The PDK used here is IHP SG13G2 with a modified .lib file: the timing, capacitance and power values were changed, while the .lef, .gds and wire RC files are unchanged. All results below are for the modified .lib, and differ from what the original PDK gives.

<file path="config.mk">
export PLATFORM = ihp-sg13g2
export DESIGN_NAME = ctrl_dec
export DESIGN_NICKNAME = d
export VERILOG_FILES = /design/src/rtl/ctrl_pkg.sv /design/src/rtl/ctrl_dec.sv
export SDC_FILE = /design/constraint.sdc
export NUM_CORES = 1
export LEC_CHECK = 0
export BUFFER_PORTS_ARGS = -buffer_cell sg13g2_buf_2
export CAP_MARGIN = 20
export CORE_AREA = 18 18 81 84
export DETAILED_ROUTE_END_ITERATION = 8
export DIE_AREA = 0 0 99 102
export GPL_TIMING_DRIVEN = 1
export LIB_FILES = /design/modified/sg13g2_stdcell_typ_1p20V_25C.lib
export SYNTH_ARGS = -nofsm -noshare
export SYNTH_HDL_FRONTEND = slang
export SYNTH_SLANG_ARGS = --single-unit
</file>
<file path="constraint.sdc">
create_clock -name clk -period 1.3 [get_ports clk]
set_clock_uncertainty 0.15 [all_clocks]
set_input_delay 0.195 -clock clk [delete_from_list [all_inputs] [get_ports clk]]
set_output_delay 0.195 -clock clk [all_outputs]
set_load 0.01 [all_outputs]
</file>
<file path="src/rtl/ctrl_pkg.sv">
// Shared opcode/funct constants and the instruction decode for the MIPS pipeline
// control decoder (ctrl_dec).
package ctrl_pkg;

  localparam logic [5:0] OP_RTYPE = 6'b000000;
  localparam logic [5:0] OP_LW    = 6'b100011;
  localparam logic [5:0] OP_SW    = 6'b101011;
  localparam logic [5:0] OP_ORI   = 6'b001101;
  localparam logic [5:0] OP_LUI   = 6'b001111;
  localparam logic [5:0] OP_ADDI  = 6'b001000;
  localparam logic [5:0] OP_BEQ   = 6'b000100;
  localparam logic [5:0] OP_J     = 6'b000010;
  localparam logic [5:0] OP_JAL   = 6'b000011;

  localparam logic [5:0] FN_ADDU  = 6'b100001;
  localparam logic [5:0] FN_SUBU  = 6'b100011;
  localparam logic [5:0] FN_JR    = 6'b001000;
  localparam logic [5:0] FN_JALR  = 6'b001001;
  localparam logic [5:0] FN_NOP   = 6'b000000;

  typedef struct packed {
    logic r;
    logic addu;
    logic subu;
    logic jr;
    logic jalr;
    logic lw;
    logic sw;
    logic ori;
    logic lui;
    logic addi;
    logic beq;
    logic j;
    logic jal;
    logic ill;
  } ctrl_flags_t;

  function automatic ctrl_flags_t ctrl_decode(input logic [5:0] op, input logic [5:0] func);
    ctrl_flags_t f;
    logic        known;
    f      = '0;
    f.r    = (op == OP_RTYPE);
    // Func only means something for R-type; it is ignored for every other opcode.
    f.addu = f.r && (func == FN_ADDU);
    f.subu = f.r && (func == FN_SUBU);
    f.jr   = f.r && (func == FN_JR);
    f.jalr = f.r && (func == FN_JALR);
    f.lw   = (op == OP_LW);
    f.sw   = (op == OP_SW);
    f.ori  = (op == OP_ORI);
    f.lui  = (op == OP_LUI);
    f.addi = (op == OP_ADDI);
    f.beq  = (op == OP_BEQ);
    f.j    = (op == OP_J);
    f.jal  = (op == OP_JAL);
    known  = f.addu | f.subu | f.jr | f.jalr | f.lw | f.sw | f.ori |
             f.lui | f.addi | f.beq | f.j | f.jal;
    // The all-zero nop is what flushed stages hold, so it must not count as illegal.
    f.ill  = !known && !(f.r && (func == FN_NOP));
    return f;
  endfunction

endpackage

</file>
<file path="src/rtl/ctrl_dec.sv">
// Per-stage instruction decoder: one flag per instruction, plus illegal/sticky-illegal.
// Define CTRL_REG_OUT_EN to register all flags and ill (one-cycle latency).
module ctrl_dec
  import ctrl_pkg::*;
(
  input  logic       clk,
  input  logic       reset,
  input  logic [5:0] Op,
  input  logic [5:0] Func,
  output logic       R,
  output logic       addu,
  output logic       subu,
  output logic       jr,
  output logic       jalr,
  output logic       lw,
  output logic       sw,
  output logic       ori,
  output logic       lui,
  output logic       addi,
  output logic       beq,
  output logic       j,
  output logic       jal,
  output logic       ill,
  output logic       ill_seen
);

  ctrl_flags_t dec;
  ctrl_flags_t flags;

  always_comb begin
    dec = ctrl_decode(Op, Func);
  end

`ifdef CTRL_REG_OUT_EN
  // Reset clears every flag, R included, so a stage in reset decodes as nothing.
  always_ff @(posedge clk or negedge reset) begin
    if (!reset) begin
      flags <= '0;
    end else begin
      flags <= dec;
    end
  end
`else
  assign flags = dec;
`endif

  always_ff @(posedge clk or negedge reset) begin
    if (!reset) begin
      ill_seen <= 1'b0;
    end else if (flags.ill) begin
      ill_seen <= 1'b1;
    end
  end

  assign R    = flags.r;
  assign addu = flags.addu;
  assign subu = flags.subu;
  assign jr   = flags.jr;
  assign jalr = flags.jalr;
  assign lw   = flags.lw;
  assign sw   = flags.sw;
  assign ori  = flags.ori;
  assign lui  = flags.lui;
  assign addi = flags.addi;
  assign beq  = flags.beq;
  assign j    = flags.j;
  assign jal  = flags.jal;
  assign ill  = flags.ill;

endmodule

</file>
<file path="ihp-sg13g2_excerpts/config.mk">
# From ihp-sg13g2/config.mk (excerpt)
# The design's config.mk overrides what is set with ?=.
export DONT_USE_CELLS += \
sg13g2_lgcp_1 \
sg13g2_sighold \
sg13g2_slgcp_1 \
sg13g2_dfrbp_2
export IO_PLACER_V ?= Metal2
export IO_PLACER_H ?= Metal3
export MIN_ROUTING_LAYER    ?= Metal2
export MAX_ROUTING_LAYER    ?= Metal5
</file>
<file path="ihp-sg13g2_excerpts/tech.lef">
# From ihp-sg13g2/lef/sg13g2_tech.lef (excerpt)
LAYER Metal1
  TYPE ROUTING ;
  DIRECTION HORIZONTAL ;
  PITCH 0.42 ;
  WIDTH 0.16 ;
END Metal1
LAYER Metal2
  TYPE ROUTING ;
  DIRECTION VERTICAL ;
  PITCH 0.48 ;
  WIDTH 0.20 ;
END Metal2
LAYER Metal3
  TYPE ROUTING ;
  DIRECTION HORIZONTAL ;
  PITCH 0.42 ;
  WIDTH 0.20 ;
END Metal3
LAYER Metal4
  TYPE ROUTING ;
  DIRECTION VERTICAL ;
  PITCH 0.48 ;
  WIDTH 0.20 ;
END Metal4
LAYER Metal5
  TYPE ROUTING ;
  DIRECTION HORIZONTAL ;
  PITCH 0.42 ;
  WIDTH 0.20 ;
END Metal5
# From ihp-sg13g2/lef/sg13g2_stdcell.lef (excerpt)
SITE CoreSite
  CLASS CORE ;
  SIZE 0.48 BY 3.78 ;
END CoreSite
</file>
<file path="ihp-sg13g2_excerpts/setRC.tcl">
# From ihp-sg13g2/setRC.tcl (excerpt)
# Resistance in kohm and capacitance in pF, per um of wire. Final timing uses extracted values instead.
set_layer_rc -layer Metal2 -resistance 2.53519E-03 -capacitance 1.69121E-04
set_layer_rc -layer Metal3 -resistance 1.54329E-03 -capacitance 1.82832E-04
set_layer_rc -layer Metal4 -resistance 6.31424E-04 -capacitance 1.66454E-04
set_layer_rc -layer Metal5 -resistance 6.84051E-04 -capacitance 8.57431E-05
set_wire_rc -signal -resistance 2.07259E-03 -capacitance 1.73072E-04
set_wire_rc -clock -resistance 2.48603E-03 -capacitance 1.44812E-04
</file>
<file path="ihp-sg13g2_excerpts/modified/cells.lib">
/* modified .lib (not the original values) */
/* Excerpt of the modified library that the flow read. It holds, for a selection of cell families,
   the type with the most total area after synthesis of run 1. It also covers part of the worst
   setup path after layout of run 1. Delay tables are given for some arcs of that path, cut to the
   rows and columns near its slews and loads. Further tables are examples, with their first few
   index points only. Other cells, attributes and tables are omitted. */
/* /design/modified/sg13g2_stdcell_typ_1p20V_25C.lib (modified) */
library (sg13g2_stdcell_typ_1p20V_25C) {
  delay_model : table_lookup;
  capacitive_load_unit (1,pf);
  leakage_power_unit : "1pW";
  time_unit : "1ns";
  voltage_unit : "1V";
  input_threshold_pct_fall : 50;
  input_threshold_pct_rise : 50;
  nom_voltage : 1.2;
  output_threshold_pct_fall : 50;
  output_threshold_pct_rise : 50;
  slew_lower_threshold_pct_fall : 20;
  slew_lower_threshold_pct_rise : 20;
  slew_upper_threshold_pct_fall : 80;
  slew_upper_threshold_pct_rise : 80;
  power_lut_template (POWER_7x7ds1) {
    variable_1 : input_transition_time;
    variable_2 : total_output_net_capacitance;
  }
  lu_table_template (TIMING_DELAY_7x7ds1) {
    variable_1 : input_net_transition;
    variable_2 : total_output_net_capacitance;
  }
  power_lut_template (passive_POWER_7x1ds1) {
    variable_1 : input_transition_time;
  }
  cell (sg13g2_a21oi_1) {
    area : 9.072;
    cell_leakage_power : 125.925;
    pin (Y) {
      direction : "output";
      function : "!((A1*A2)+B1)";
      timing () {
        related_pin : "A1";
        timing_sense : negative_unate;
        timing_type : combinational;
        cell_rise (TIMING_DELAY_7x7ds1) {
          index_1 ("0.0186, 0.0966, 0.174");
          index_2 ("0.001, 0.0234");
          values ( \
            "0.0464411, 0.176916", \
            "0.0719213, 0.20905", \
            "0.0858692, 0.236067" \
          );
        }
      }
    }
    pin (A1) {
      direction : "input";
      capacitance : 0.00229058;
    }
    pin (A2) {
      direction : "input";
      capacitance : 0.00231761;
    }
    pin (B1) {
      direction : "input";
      capacitance : 0.0021875;
    }
  }
  cell (sg13g2_buf_16) {
    area : 45.36;
    pin (X) {
      direction : "output";
      function : "A";
      timing () {
        related_pin : "A";
        timing_sense : positive_unate;
        timing_type : combinational;
        cell_fall (TIMING_DELAY_7x7ds1) {
          index_1 ("0.0186, 0.0966");
          index_2 ("0.001, 0.3744, 0.624");
          values ( \
            "0.0807973, 0.165837, 0.211599", \
            "0.128201, 0.214897, 0.260547" \
          );
        }
      }
    }
    pin (A) {
      direction : "input";
      capacitance : 0.0160269;
    }
  }
  cell (sg13g2_buf_2) {
    area : 9.072;
    pin (X) {
      direction : "output";
      function : "A";
      timing () {
        related_pin : "A";
        timing_sense : positive_unate;
        timing_type : combinational;
        cell_rise (TIMING_DELAY_7x7ds1) {
          index_1 ("0.0186, 0.0966");
          index_2 ("0.001, 0.0468");
          values ( \
            "0.0717674, 0.161539", \
            "0.119691, 0.210845" \
          );
        }
      }
    }
    pin (A) {
      direction : "input";
      capacitance : 0.0024621;
    }
  }
  cell (sg13g2_buf_4) {
    area : 14.5152;
    cell_leakage_power : 671.334;
    pin (X) {
      direction : "output";
      function : "A";
    }
    pin (A) {
      direction : "input";
      capacitance : 0.00348002;
    }
  }
  cell (sg13g2_dfrbpq_1) {
    area : 48.9888;
    cell_leakage_power : 852.562;
    pin (Q) {
      direction : "output";
      function : "IQ";
      timing () {
        related_pin : "CLK";
        timing_sense : non_unate;
        timing_type : rising_edge;
        cell_rise (TIMING_DELAY_7x7ds1) {
          index_1 ("0.0186, 0.0966, 0.174");
          index_2 ("0.001, 0.0234, 0.039");
          values ( \
            "0.189138, 0.268083, 0.320495", \
            "0.234598, 0.314239, 0.366792", \
            "0.265658, 0.345152, 0.397692" \
          );
        }
      }
    }
    pin (CLK) {
      direction : "input";
      capacitance : 0.00213265;
      internal_power () {
        rise_power (passive_POWER_7x1ds1) {
          index_1 ("0.0186, 0.0966, 0.174");
          values ( \
            "0.0185586, 0.0179096, 0.017954" \
          );
        }
      }
    }
    pin (D) {
      direction : "input";
      capacitance : 0.00109311;
    }
    pin (RESET_B) {
      direction : "input";
      capacitance : 0.00391673;
    }
    ff (IQ,IQN) {
      clear : "RESET_B'";
      clocked_on : "CLK";
      next_state : "D";
    }
  }
  cell (sg13g2_inv_1) {
    area : 5.4432;
    cell_leakage_power : 107.735;
    pin (Y) {
      direction : "output";
      function : "!(A)";
      timing () {
        related_pin : "A";
        timing_sense : negative_unate;
        timing_type : combinational;
        cell_rise (TIMING_DELAY_7x7ds1) {
          index_1 ("0.0186, 0.0966, 0.174");
          index_2 ("0.001, 0.0234");
          values ( \
            "0.0240607, 0.0993294", \
            "0.0466051, 0.149033", \
            "0.0578674, 0.188405" \
          );
        }
      }
      internal_power () {
        related_pin : "A";
        rise_power (POWER_7x7ds1) {
          index_1 ("0.0186, 0.0966");
          index_2 ("0.001, 0.0234, 0.039");
          values ( \
            "0.0028849, 0.00370981, 0.00369846", \
            "0.00288405, 0.00325062, 0.00339627" \
          );
        }
      }
    }
    pin (A) {
      direction : "input";
      capacitance : 0.00272408;
    }
  }
  cell (sg13g2_mux2_1) {
    area : 18.144;
    cell_leakage_power : 394.142;
    pin (X) {
      direction : "output";
      function : "(!S*A0)+(S*A1)";
      timing () {
        related_pin : "A0";
        timing_sense : positive_unate;
        timing_type : combinational;
        cell_rise (TIMING_DELAY_7x7ds1) {
          index_1 ("0.0186, 0.0966, 0.174");
          index_2 ("0.001, 0.0234, 0.039");
          values ( \
            "0.0738744, 0.139909, 0.181417", \
            "0.107082, 0.173428, 0.215026", \
            "0.12968, 0.196861, 0.238592" \
          );
        }
      }
    }
    pin (A0) {
      direction : "input";
      capacitance : 0.00225225;
    }
    pin (A1) {
      direction : "input";
      capacitance : 0.00233653;
    }
    pin (S) {
      direction : "input";
      capacitance : 0.00409075;
    }
  }
  cell (sg13g2_nand4_1) {
    area : 10.8864;
    cell_leakage_power : 132.779;
    pin (Y) {
      direction : "output";
      function : "!(A*B*C*D)";
      timing () {
        related_pin : "A";
        timing_sense : negative_unate;
        timing_type : combinational;
        cell_fall (TIMING_DELAY_7x7ds1) {
          index_1 ("0.0966, 0.174");
          index_2 ("0.001, 0.0234");
          values ( \
            "0.109102, 0.353046", \
            "0.133231, 0.396596" \
          );
        }
      }
    }
    pin (A) {
      direction : "input";
      capacitance : 0.00255522;
    }
    pin (B) {
      direction : "input";
      capacitance : 0.0026792;
    }
    pin (C) {
      direction : "input";
      capacitance : 0.00269587;
    }
    pin (D) {
      direction : "input";
      capacitance : 0.00266941;
    }
  }
  cell (sg13g2_nor2_1) {
    area : 7.2576;
    cell_leakage_power : 174.139;
    pin (Y) {
      direction : "output";
      function : "!(A+B)";
      timing () {
        related_pin : "A";
        timing_sense : negative_unate;
        timing_type : combinational;
        cell_rise (TIMING_DELAY_7x7ds1) {
          index_1 ("0.174, 0.3294");
          index_2 ("0.001, 0.0234, 0.039");
          values ( \
            "0.0918076, 0.270499, 0.377238", \
            "0.11022, 0.326388, 0.440635" \
          );
        }
      }
      internal_power () {
        related_pin : "B";
        rise_power (POWER_7x7ds1) {
          index_1 ("0.0186, 0.0966");
          index_2 ("0.001, 0.0234");
          values ( \
            "0.0027482, 0.00326222", \
            "0.00264557, 0.00295059" \
          );
        }
      }
    }
    pin (A) {
      direction : "input";
      capacitance : 0.00310149;
    }
    pin (B) {
      direction : "input";
      capacitance : 0.00297744;
    }
  }
  cell (sg13g2_nor4_2) {
    area : 21.7728;
    pin (Y) {
      direction : "output";
      function : "!(A+B+C+D)";
      timing () {
        related_pin : "D";
        timing_sense : negative_unate;
        timing_type : combinational;
        cell_rise (TIMING_DELAY_7x7ds1) {
          index_1 ("0.0186, 0.0966");
          index_2 ("0.001, 0.0468");
          values ( \
            "0.0728511, 0.397699", \
            "0.101249, 0.427671" \
          );
        }
      }
    }
    pin (A) {
      direction : "input";
      capacitance : 0.00587406;
    }
    pin (B) {
      direction : "input";
      capacitance : 0.0058315;
    }
    pin (C) {
      direction : "input";
      capacitance : 0.0057855;
    }
    pin (D) {
      direction : "input";
      capacitance : 0.00564465;
    }
  }
  cell (sg13g2_o21ai_1) {
    area : 9.072;
    cell_leakage_power : 214.022;
    pin (Y) {
      direction : "output";
      function : "!((A1+A2)*B1)";
      timing () {
        related_pin : "A1";
        timing_sense : negative_unate;
        timing_type : combinational;
        cell_rise (TIMING_DELAY_7x7ds1) {
          index_1 ("0.0186, 0.0966");
          index_2 ("0.001, 0.0234");
          values ( \
            "0.0594889, 0.199028", \
            "0.08486, 0.227868" \
          );
        }
      }
    }
    pin (A1) {
      direction : "input";
      capacitance : 0.00266352;
    }
    pin (A2) {
      direction : "input";
      capacitance : 0.00263907;
    }
    pin (B1) {
      direction : "input";
      capacitance : 0.00253561;
    }
  }
  cell (sg13g2_or4_1) {
    area : 14.5152;
    cell_leakage_power : 196.092;
    pin (X) {
      direction : "output";
      function : "(A+B+C+D)";
      timing () {
        related_pin : "A";
        timing_sense : positive_unate;
        timing_type : combinational;
        cell_fall (TIMING_DELAY_7x7ds1) {
          index_1 ("0.0186, 0.0966");
          index_2 ("0.001, 0.0234, 0.039");
          values ( \
            "0.14347, 0.210435, 0.242053", \
            "0.163633, 0.230581, 0.262753" \
          );
        }
      }
    }
    pin (A) {
      direction : "input";
      capacitance : 0.00248434;
    }
    pin (B) {
      direction : "input";
      capacitance : 0.00239726;
    }
    pin (C) {
      direction : "input";
      capacitance : 0.00236581;
    }
    pin (D) {
      direction : "input";
      capacitance : 0.002287;
    }
  }
}
</file>
# results with the modified .lib
---- Use of the excerpt's cells after synthesis of run 1 ----
instances and area
  cell                          count  area (um2)
  nor2_1                        9      65.3
  dfrbpq_1                      1      49.0
  inv_1                         9      49.0
  nand4_1                       3      32.7
  or4_1                         2      29.0
  nor4_2                        1      21.8
  a21oi_1                       2      18.1
  mux2_1                        1      18.1
  buf_4                         1      14.5
  o21ai_1                       1      9.1
  types not in the excerpt (8)  17     159.7
  all cells                     47     466.3

---- Slew, load and delay along the final worst setup path of run 1 ----
Extracted parasitics: loads include the wires, and delays are computed at the effective capacitance, not at the whole load.
launch
  path kind ............................... input to output
  arrival at the input port ............... 0.1950 ns
arc by arc
  cell     arc     edge in and out  input wire delay (ns)  input slew (ns)  output load (pF)  arc delay (ns)  output arrival (ns)
  buf_16   A -> X  fall -> fall     0.0003                 0.0006           0.0089            0.0717          0.2670
  or4_1    A -> X  fall -> fall     0.0001                 0.0219           0.0125            0.1785          0.4456
  nor4_2   D -> Y  fall -> rise     0.0002                 0.0551           0.0081            0.1363          0.5821
  nand4_1  A -> Y  rise -> fall     0.0001                 0.1504           0.0099            0.2283          0.8106
  nor2_1   A -> Y  fall -> rise     0.0001                 0.2012           0.0057            0.1337          0.9443
  buf_2    A -> X  rise -> rise     0.0000                 0.0962           0.0154            0.1479          1.0923
at the end point
  arrival time ............................ 1.0925 ns
  data required time ...................... 0.9550 ns
  slack ................................... -0.1375 ns

# results with the modified .lib
==> impl.org, run 1 <==
** Setup path
- The worst setup path is captured at a primary output.
- CP Cell Sequence :: buf_16 > or4_1 > nor4_2 > nand4_1 > nor2_1 > buf_2
- Critical Path AT :: 1090 ps
- The critical path is of the input port to primary output type.
- The worst setup path is launched from an input port.
- Required time at the endpoint of the critical path :: 950 ps
- Along the worst path, the maximum fanout reaches 2.
- Worst-path cell with the longest stage delay :: sg13g2_nand4_1
- The worst register-to-register path has a setup slack of 730 ps.
- In this design, the stage delay of the slowest critical-path cell is about 230 ps.

** Place
- Number of buffer cells added on primary ports :: 28
- The number of placed instances, taps included, is 87.
- Half-perimeter wire length of the detailed placement result :: 1690 um
- Weighted congestion at the end of routability-driven global placement :: 0.5184

** Pwr
- The share of total power dissipated in combinational logic is 0.589.
- Ranked by power, first place goes to combinational cells.
- In this run, power in combinational logic comes to between 90 and 100 uW.
- Power consumed by sequential cells :: approximately 63 uW
- Overall power consumption after layout is estimated at 153.8 uW.
- Of the total power, registers draw 0.409.
- Summed over all nets, the switching power comes to 31.98 uW.
- In this run the static leakage power is between 200 and 300 nW.
- Worst supply voltage drop on vdd :: approximately 450 uV
- Power density relative to cell area :: 160.0 nW/um^2
- Switching share of power :: 0.2079
- Internal power :: 121.6 uW

** Timing
- Setup repair after global routing missed its margin :: yes
- Pins over their slew limit :: 0
- At the pin with the least slew margin, the transition time is between 200 and 250 ps.
- Min Clock Period, post-route :: 1438 ps
- Final setup violation count :: 5
- Setup TNS :: -519.0 ps
- In the finished design, the share of the clock period the worst path needs comes to 1.106.
- Setup slack after layout :: -137.5 ps
- The final hold violation count was 0.
- The number of max-fanout violations in the final report was 0.
- In this run the tightest slew margin relative to its limit is 0.9198.
- Derived from the worst setup path, the maximum achievable clock frequency is 0.6956 GHz.

** CTS
- Clock-pin slew was measured on the worst setup and hold paths at 0 ps.
- In this run, post-CTS hold repair placed 0 buffers.
- Latest clock arrival within the worst-skew pair :: 0 ps

** GRT
- The first global-routing pass estimated 2901 um of wire.
- Via count of the first global-routing pass :: a little under 500
- Number of antenna violations at the first check in global routing :: 0
- For this run, the total global-route usage over all layers was measured as 0.02451.
- Largest net degree at the start of global routing :: 7
- GR Overflow Total :: 0

** Route
- Dividing the detail-routed wire length by the instance count gives 22.75 um.
- 1st-pass router iterations :: 3
- Count of nets left with antenna violations after detail routing :: 0
- After the first detailed-routing iteration, the DRC count stood at 14.
- Wires add up to approximately 2000 um.
- Using the TritonRoute via totals, the vias-per-cell ratio works out to approximately 5.3.
- In the routed design, unresolved DRC markers number 0.
- Via count of the routed design :: 470

** Yosys
- For this run, the register share of the synthesized area comes to 0.1051.
- Post-Synthesis Cells :: 47
- Post-synthesis sequential element count :: 1
- Net count after synthesis :: between 60 and 70
- The most used flip-flop cell after synthesis is sg13g2_dfrbpq_1.
- Synthesized cell area :: 466.3 um^2
- For this run, the number of Yosys warnings is 1.
- Distinct cells, synth :: 18
- Average cell area after synthesis :: approximately 9.9 um^2

** Finish
- Relative to the synthesized area, the layout overhead comes to 106.2%.
- Antenna diode count :: 0
- Number of flip-flops in the largest register :: 1
- Registers with the highest flip-flop counts :: ill_seen (1)
- Register with the highest flop count :: ill_seen
- In the final layout, the share of cells above drive strength 1 is 0.4719.
- Final layout net count :: 105
- The finished layout holds between 80 and 90 standard cells, fillers aside.

** Floorplan
- The floorplan step defined a die boundary enclosing 10100 um^2.
- Tap insertion was completed with 0 tapcells.
- For this configuration, the core starts out at a cell density of 0.1163.
- 29 I/O pins were placed.
- Placeable core area :: 4010 um^2
- Row cnt :: 17
- The die is 102 um tall.
- Overall die width :: 99 um

** Hold path
- Hold crit path type :: flip-flop to flip-flop

** Outcome
- Outcome :: finished with violations
- Violations in the final reports :: setup timing

** Flow run
- Maximum Capacitance Violations :: 0
cells by family (layout without fill, tap and decap cells):
family,after synthesis,in the layout,share of synthesized area
DFF,1,1,0.1051
AOI/OAI and AO/OA,5,5,0.1167
muxes,1,1,0.03891
and+or+nand+nor,30,30,0.6031
buffers and inverters,10,52,0.1362
worst paths after layout:
kind                                              to                  from  depth (start not counted)
worst max-delay path                            addu                 Op[1]                          6
worst min-delay path            ill_seen$_DFFE_PN0P_  ill_seen$_DFFE_PN0P_                          2
worst max register to register  ill_seen$_DFFE_PN0P_  ill_seen$_DFFE_PN0P_                          2
worst min register to register  ill_seen$_DFFE_PN0P_  ill_seen$_DFFE_PN0P_                          2
max in group asynchronous       ill_seen$_DFFE_PN0P_                 reset                          1
min in group asynchronous       ill_seen$_DFFE_PN0P_                 reset                          1
repair_timing:
action | 4_1_cts | 5_1_grt
endpoints found under the setup margin | 6 | 12
pin swaps | 3 | 4
gates resized for setup | 5 | 16
setup buffers | 1 | 3
metal layers:
metal	vias to the layer above	global-route usage	wire length [um]
Metal3	6	0.04942	1094
Metal4	0	0	17
Metal5	-	0	0
Metal2	215	0.04795	913
Metal1	249	-	-
placed cells by master, fill, tap and decap left out:
cell type,n
sg13g2_or2_1,1
sg13g2_a21oi_1,2
sg13g2_inv_4,2
sg13g2_buf_1,8
sg13g2_mux2_1,1
sg13g2_dfrbpq_1,1
sg13g2_inv_1,7
sg13g2_nand2b_1,1
sg13g2_buf_16,1
sg13g2_a21o_1,1
sg13g2_nand2_1,3
sg13g2_nand3_1,1
sg13g2_nand4_1,3
sg13g2_buf_2,30
sg13g2_nor2_1,9
sg13g2_o21ai_1,1
sg13g2_nor3_2,2
sg13g2_nor4_1,1
sg13g2_a221oi_1,1
sg13g2_buf_8,4
sg13g2_or4_1,2
sg13g2_nor3_1,4
sg13g2_nor4_2,2
sg13g2_nand2_2,1
critical path: cells and delay by family:
kind	cells	cell delay, ps
buf+inv	2	220
simple gates	4	680
synth_stat cells (2+ instances only):
cell | number | area (um^2)
sg13g2_inv_1 | 9 | 48.99
sg13g2_nor2_1 | 9 | 65.32
sg13g2_nor3_1 | 6 | 54.43
sg13g2_nand2_1 | 4 | 29.03
sg13g2_nand4_1 | 3 | 32.66
sg13g2_a21oi_1 | 2 | 18.14
sg13g2_nor4_1 | 2 | 21.77
sg13g2_or4_1 | 2 | 29.03
power by group through the flow:
| stage | Sequential (mW) | Clock [mW] | Combinational [mW] |
|---|---|---|---|
| floorplan | 0.0629 | 0 | 0.0245 |
| global placement | 0.0629 | 0 | 0.0649 |
| detailed placement | 0.0629 | 0 | 0.0669 |
| CTS | 0.0629 | 0 | 0.0789 |
| global route | 0.0629 | 0 | 0.0967 |
stage by stage:
stage | hold slack, ps | area, um^2 | util | worst slack [ps]
2_1_floorplan | 162.4 | 466.3 | - | 96.14
3_3_place_gp | 171.7 | 816.5 | 0.2036 | -77.95
3_5_place_dp | 168.7 | 816.5 | 0.2036 | -163.8
4_1_cts | 169.5 | 890.9 | 0.2222 | -135.8
5_1_grt | 190.8 | 961.6 | 0.2398 | -220.2
6_report | 163.8 | 961.6 | 0.2398 | -137.5
final cells by class:
type,instances,area [um^2]
Multi-Input combinational cell,36,382.8
Timing Repair Buffer,43,469.9
Inverter,9,59.88
Sequential cell,1,48.99
Fill cell,294,3048
Power figures use the tool's default switching activity.
==> run 2: changes to the inputs <==
clock period = 1.85 ns   (was 1.3 ns; I/O delays follow)
# results with the modified .lib
==> impl.org, run 2 (synthesis results as in run 1) <==
** Pwr
- Combinational gate power :: 38.1 uW (-58%)
- The biggest slice of the total power is consumed by sequential cells.
- Worst supply voltage drop on vdd :: 269.3 uV (-40%)
- The areal power density over the cells was 117.0 nW/um^2 (-27%).
- The net load switching power was 17.16 uW (-46%).
- LEAKAGE :: 282.6 nW (+3.3%)
- Internal power :: 65.17 uW (-46%)
- Switching share of power :: 0.2077 (about the same)
- Share of total power in combinational logic :: 0.462 (-0.127)
- The sequential-cell power consumption is 44.2 uW (-30%).
- Power share of the sequential group :: 0.535 (+0.126)

** Floorplan
- The total die area was 10100 um^2 (unchanged).
- The initial cell density of the core was 0.1163 (unchanged).
- Die boundary height :: 102 um (unchanged)
- The top-level port count was 29 (unchanged).
- Tap cells :: 0 (unchanged)
- Placeable core area :: 4010 um^2 (unchanged)
- The number of placement rows is 17 (unchanged).
- Overall die width :: 99 um (unchanged)

** Setup path
- Required time at the endpoint of the critical path :: 1420 ps (+470 ps)
- Critical path peak fanout :: 7 (+5)
- Path type of the worst setup path :: input port to primary output
- CP endpoint kind :: primary output
- Register-to-register path setup slack :: 1280 ps (+550 ps)
- Startpoint type of the worst setup path :: input port
- The arrival time of the worst setup path came to 1220 ps (+130 ps).

** Route
- The number of DRC violations after detailed-routing iteration 0 came to 19 (+5).
- The total wirelength of the detailed-routed design was 1648 um (-19%).
- Final routed DRC violation total :: 0 (unchanged)
- The detailed-route wire length per cell is 22.27 um (-2.1%).
- The vias per cell was 5.243 (-0.71%).
- The count of vias placed by the detailed router came to 388 (-17%).
- 1st-pass router iterations :: 2 (-1)
- Count of nets left with antenna violations after detail routing :: 0 (unchanged)

** Timing
- The setup total negative slack came to 0 ps (+519.0 ps).
- Max-fanout violation count :: 0 (unchanged)
- Final setup violation count :: 0 (-5)
- The worst slew margin relative to its limit is 0.9347 (+0.01492).
- Pins over their slew limit :: 0 (unchanged)
- The post-route worst hold slack came to 163.8 ps (+0.06900 ps).
- Worst-margin pin slew :: 163.8 ps (-37.41 ps)
- Based on the critical path, the design can be clocked at up to 0.6074 GHz.
- Setup repair after global routing left no endpoint under its margin.
- Of the available clock period, the critical path in the final layout requires 0.8899.
- Final Hold Violating Endpoints :: 0 (unchanged)
- The smallest clock period supported by the final layout is computed as 1646 ps.

** CTS
- The clock latency on the worst-skew pair came to 0 ps (unchanged).
- The clock slew seen by the registers of the worst setup and hold paths was 0 ps (unchanged).
- Number of post-CTS setup repair buffers :: 0 (-1)
- The number of gates resized after CTS was 0 (-5).
- The number of buffers inserted by hold repair at cts was 0 (unchanged).

** Finish
- Registers with the highest flip-flop counts :: ill_seen (1)
- Final layout net count :: 90 (-14%)
- Most common library cell in the layout ignoring fill and taps :: sg13g2_buf_2
- Area growth, synth to finish :: 51.36%
- The layout cell share with drive strength beyond 1 was 0.3919 (-0.08002).
- The antenna diode count is 0 (unchanged).
- Most frequent cells in the layout :: sg13g2_buf_2 (28), sg13g2_nor2_1 (9), sg13g2_inv_1 (9), sg13g2_nor3_1 (6), sg13g2_nand2_1 (4)
- Number of flip-flops in the largest register :: 1 (unchanged)
- Register with the highest flop count :: ill_seen

** GRT
- The overall global routing resource usage is 0.02086 (-0.003650).
- Number of antenna violations at the first check in global routing :: 0 (unchanged)
- Via count of the first global-routing pass :: 408 (-18%)
- GR Overflow Total :: 0 (unchanged)
- First-pass GRT wire length :: 2397 um (-17%)
- The largest net degree at the start of global routing came to 8 (+1).

** Flow run
- Maximum Capacitance Violations :: 0 (unchanged)

** Place
- The count of buffers from port buffering is 28 (unchanged).
- The placed wire-length estimate came to 1501 um (-11%).
- Weighted congestion at the end of routability-driven global placement :: 0.5104 (-1.5%)

** Hold path
- The worst hold path belongs to the class flip-flop to flip-flop.

** Outcome
- The run finished with clean final reports.
==> run 2: final timing paths <==
kind,start,to,depth (start not counted)
max in group asynchronous,reset,ill_seen$_DFFE_PN0P_,1
min reg2reg,ill_seen$_DFFE_PN0P_,ill_seen$_DFFE_PN0P_,2
max reg2reg,ill_seen$_DFFE_PN0P_,ill_seen$_DFFE_PN0P_,2
min,ill_seen$_DFFE_PN0P_,ill_seen$_DFFE_PN0P_,2
min in group asynchronous,reset,ill_seen$_DFFE_PN0P_,1
max,Op[1],addu,6
==> run 2: worst max-delay path, stage by stage <==
cell and delay [ps]:
sg13g2_buf_2 110, sg13g2_or4_1 230, sg13g2_nor4_2 130, sg13g2_nand4_1 230, sg13g2_nor2_1 100, sg13g2_buf_2 140
==> run 2: power by group through the flow <==
stage          clock [mW]  sequential, mW  combinational [mW]
2_1_floorplan           0          0.0442              0.0172
3_3_place_gp            0          0.0442              0.0373
3_5_place_dp            0          0.0442              0.0381
4_1_cts                 0          0.0442              0.0383
5_1_grt                 0          0.0442              0.0418
==> run 2: per-layer routing <==
layer / wire length (um) / GRT usage
Metal4: 9 / 0
Metal2: 663 / 0.03808
Metal3: 975 / 0.04422
Metal5: 0 / 0
==> run 2: stage by stage <==
step / cells / worst slack [ps] / power (mW) / cell area (um^2) / util
floorplan: 47 / 481.1 / 0.06144 / 466.3 / -
finish: 74 / 203.7 / 0.08261 / 705.8 / 0.1760
detailed placement: 74 / 209.9 / 0.08230 / 705.8 / 0.1760
global placement: 74 / 237.5 / 0.08154 / 705.8 / 0.1760
CTS: 74 / 203.5 / 0.08246 / 705.8 / 0.1760
global route: 74 / 106.1 / 0.08598 / 705.8 / 0.1760
==> run 2: area by class of cell <==
type / instances / area, um^2
inverter: 9 / 48.99
sequential: 1 / 48.99
multi-input combinational: 36 / 353.8
timing repair buffer: 28 / 254.0
fill: 313 / 3304
==> run 3: changes to the inputs <==
ABC_AREA = 1   (was default)
SLEW_MARGIN = 20   (was default)
# results with the modified .lib
==> impl.org, run 3 <==
** Pwr
- The sequential-cell power consumption was 44.2 uW (about the same).
- The group that draws the most power in this run is sequential cells.
- The switching part of the total is 0.1732 (-0.03453).
- The standby leakage power is 284.1 nW (+0.54%).
- Power share of the sequential group :: 0.551 (+0.016)
- The part of the power in combinational logic came to 0.446 (-0.016).
- The net load switching power came to 13.90 uW (-19%).
- The total internal power was 66.09 uW (+1.4%).
- Worst supply voltage drop on vdd :: 165.2 uV (-39%)
- The areal power density over the cells was 109.8 nW/um^2 (-6.2%).
- The power in combinational cells came to 35.8 uW (-6.0%).

** CTS
- The number of buffers inserted by hold repair at cts was 0 (unchanged).
- The clock slew seen by the registers of the worst setup and hold paths was 0 ps (unchanged).
- Latest clock arrival within the worst-skew pair :: 0 ps (unchanged)
- Number of resized instances in the post-cts repair step :: 0 (unchanged)
- The number of setup buffers added after CTS was 0 (unchanged).

** Timing
- The maximum achievable frequency is 0.7087 GHz (+17%).
- The number of max-fanout violations in the final report came to 0 (unchanged).
- Final Hold Violating Endpoints :: 0 (unchanged)
- The number of max-slew violations in the final report is 0 (unchanged).
- The setup-violating endpoint count in the final report was 0 (unchanged).
- The setup total negative slack came to 0 ps (unchanged).
- Setup repair after global routing left no endpoint under its margin.
- Min Clock Period, post-route :: 1411 ps (-235.3 ps)
- The post-route fraction of the period consumed by the critical path came to 0.7627 (-0.1272).
- Relative slew slack :: 0.9519 (+0.01723)
- The slew at the pin closest to its max-slew limit was 120.6 ps (-43.20 ps).

** Setup path
- The worst endpoint required time came to 1420 ps (about the same).
- Critical path peak fanout :: 6 (-1)
- The critical path is of the input port to primary output type.
- CP endpoint kind :: primary output
- Worst reg2reg path endpoint :: ill_seen$_DFFE_PN0P_
- Register-to-register path setup slack :: 1280 ps (about the same)
- Worst reg2reg path startpoint :: ill_seen$_DFFE_PN0P_
- Critical Path AT :: 980 ps (-240 ps)
- STA classifies the critical path startpoint as an input port.
- R2r worst-path depth :: 2 (unchanged)

** Hold path
- Hold Path Stages :: 2 (unchanged)
- Worst hold path startpoint :: ill_seen$_DFFE_PN0P_
- The tightest min-delay check is of the flip-flop to flip-flop type.
- The worst hold path terminates at ill_seen$_DFFE_PN0P_.

** Route
- The total routed wire length on the Metal2 layer was 721 um (+8.7%).
- Average wire per cell in the routed design :: 22.09 um (-0.80%)
- The Metal4 routed wirelength was 14 um (+56%).
- The number of design rule violations left after detail routing was 0 (unchanged).
- Iteration-0 DRC Markers :: 20 (+1)
- The vias per cell was 5.211 (-0.62%).
- Drt total wl :: 1679 um (+1.9%)
- 1st-pass router iterations :: 4 (+2)
- The total Metal3 wirelength after detailed routing came to 942 um (-3.4%).
- The count of vias placed by the detailed router came to 396 (+2.1%).
- The remaining antenna violation count is 0 (unchanged).

** Yosys
- Most area-consuming cells after synthesis :: sg13g2_or3_1 (16%), sg13g2_nor2_1 (15%), sg13g2_dfrbpq_1 (10%)
- Area share of the leading cell type in the synthesized netlist :: 0.1597 (+0.01962)
- Synth area leader :: sg13g2_or3_1
- Number of synthesis warnings :: 1 (unchanged)
- Simple logic cell fraction of the synthesized area :: 0.7414 (+0.1383)
- Share of synthesized area spent on multiplexers :: 0 (-0.03891)
- The compound-cell area share of the yosys netlist came to 0.07605 (-0.04069).
- The register bit count reported by yosys was 1 (unchanged).
- Average cell area after synthesis :: 9.941 um^2 (+0.20%)
- Most common cell in the netlist :: sg13g2_nor2_1
- Primary FF master, synth :: sg13g2_dfrbpq_1
- By area, the combinational part of the netlist is dominated by simple AND/OR/NAND/NOR gates.
- Distinct cells, synth :: 16 (-2)
- Net count after synthesis :: 62 (+1.6%)
- Sorting the synthesized cells by how often they occur yields sg13g2_nor2_1 (10), sg13g2_or3_1 (6), sg13g2_inv_1 (5).
- Synthesized cell area :: 477.2 um^2 (+2.3%)
- Register area share after synthesis :: 0.1027 (-0.002397)
- The cell count after synthesis is 48 (+2.1%).
- The synthesized-area fraction occupied by xor and xnor cells came to 0 (unchanged).

** GRT
- The initial antenna violation count is 0 (unchanged).
- Via count of the first global-routing pass :: 421 (+3.2%)
- GR Overflow Total :: 0 (unchanged)
- The largest net degree at the start of global routing came to 7 (-1).
- Overall Global Routing Usage :: 0.02274 (+0.001877)
- First-pass GRT wire length :: 2664 um (+11%)

** Floorplan
- The number of placement rows is 17 (unchanged).
- The core footprint was 4010 um^2 (unchanged).
- Initial standard-cell utilization of the core :: 0.1190 (+0.002715)
- The tapcell count was 0 (unchanged).
- The die width is 99 um (unchanged).
- Die boundary height :: 102 um (unchanged)
- The total die area came to 10100 um^2 (unchanged).
- The top-level port count was 29 (unchanged).

** Finish
- The post-route core utilization was 0.1824 (+0.006335).
- The layout cell share with drive strength beyond 1 was 0.4474 (+0.05548).
- Leaving out fill and tap cells, the most frequent cell in the layout is sg13g2_buf_2.
- Relative to the synthesized area, the layout overhead comes to 53.23%.
- Number of flip-flops in the largest register :: 1 (unchanged)
- The final standard cell area without fillers was 731.2 um^2 (+3.6%).
- The final net count is 92 (+2.2%).
- The library cells used most frequently in the layout, excluding fill and tap cells, are sg13g2_buf_2 (28), sg13g2_nor2_1 (10), sg13g2_or3_1 (6), sg13g2_inv_1 (5).
- Filler Cells Inserted :: 306 (-2.2%)
- Antenna diode count :: 0 (unchanged)
- Register with the highest flop count :: ill_seen
- In the final layout, the registers with the most flip-flops are ill_seen (1).

** Place
- Weighted congestion at the end of routability-driven global placement :: 0.5160 (+1.1%)
- Number of buffer cells added on primary ports :: 28 (unchanged)
- The placed wire-length estimate was 1561 um (+4.0%).
- The cell area after placement is 731.2 um^2 (+3.6%).

** Flow run
- The number of max-cap violations was 0 (unchanged).

** Outcome
- The run finished with clean final reports.
==> run 3: cell count changes after synthesis, sizes merged, moves of 2 or more <==
cell / before / now
or3: 0 / 8
or2: 1 / 5
and2: 0 / 3
nand4: 3 / 0
inv: 9 / 6
nor4: 3 / 0
nor2b: 0 / 3
o21ai: 1 / 4
or4: 2 / 0
nor3: 6 / 2
a21oi: 2 / 0
==> run 3: kinds of logic after synthesis <==
kind of cell	after synthesis
compound gates	4
buf+inv	6
flops	1
simple gates	37
==> run 3: layout make-up <==
cell class                      instances  area, um^2  share of cell area
Inverter                                6       38.10             0.05211
Timing Repair Buffer                   28       254.0              0.3474
Multi-Input combinational cell         41       390.1              0.5335
Sequential cell                         1       48.99             0.06700
==> run 3: power by group through the flow <==
stage | sequential [mW] | combinational, mW | clock (mW)
after floorplan | 0.0442 | 0.0154 | 0
after global placement | 0.0442 | 0.0349 | 0
after detailed placement | 0.0442 | 0.0358 | 0
after CTS | 0.0442 | 0.0358 | 0
after global routing | 0.0442 | 0.0391 | 0
==> run 3: worst max-delay path by stage <==
stage               startpoint  endpoint  slack (ps)  cells past startpoint
global placement         Op[3]       ill         430                      7
CTS                      Op[2]       ill         430                      8
floorplan                Op[3]       ill         680                      6
detailed placement       Op[2]       ill         440                      8
global route             Op[2]       ill         360                      8
finish                   Op[3]       ill         440                      8
==> run 3: worst max-delay path: stages <==
cell            delay [ps]
sg13g2_buf_2           110
sg13g2_or3_1           120
sg13g2_or2_2           120
sg13g2_inv_4            30
sg13g2_nand2_2          80
sg13g2_o21ai_1          60
sg13g2_nor2_1           70
sg13g2_buf_2           110
==> run 3: stage by stage <==
stage	power [mW]	hold WS, ps	instances	worst slack (ps)
finish	0.08027	166.4	76	439.0
floorplan	0.05957	178.9	48	676.3
global placement	0.07911	165.2	76	433.7
detailed placement	0.07999	171.4	76	436.8
CTS	0.08004	172.8	76	432.7
global route	0.08330	191.1	76	358.4
==> run 3: metal layers <==
metal / share of wire / GRT usage / vias up
Metal4: 0.0083 / 0 / 0
Metal1: - / - / 211
Metal5: 0 / 0 / -
Metal3: 0.56 / 0.04162 / 6
Metal2: 0.43 / 0.04984 / 179
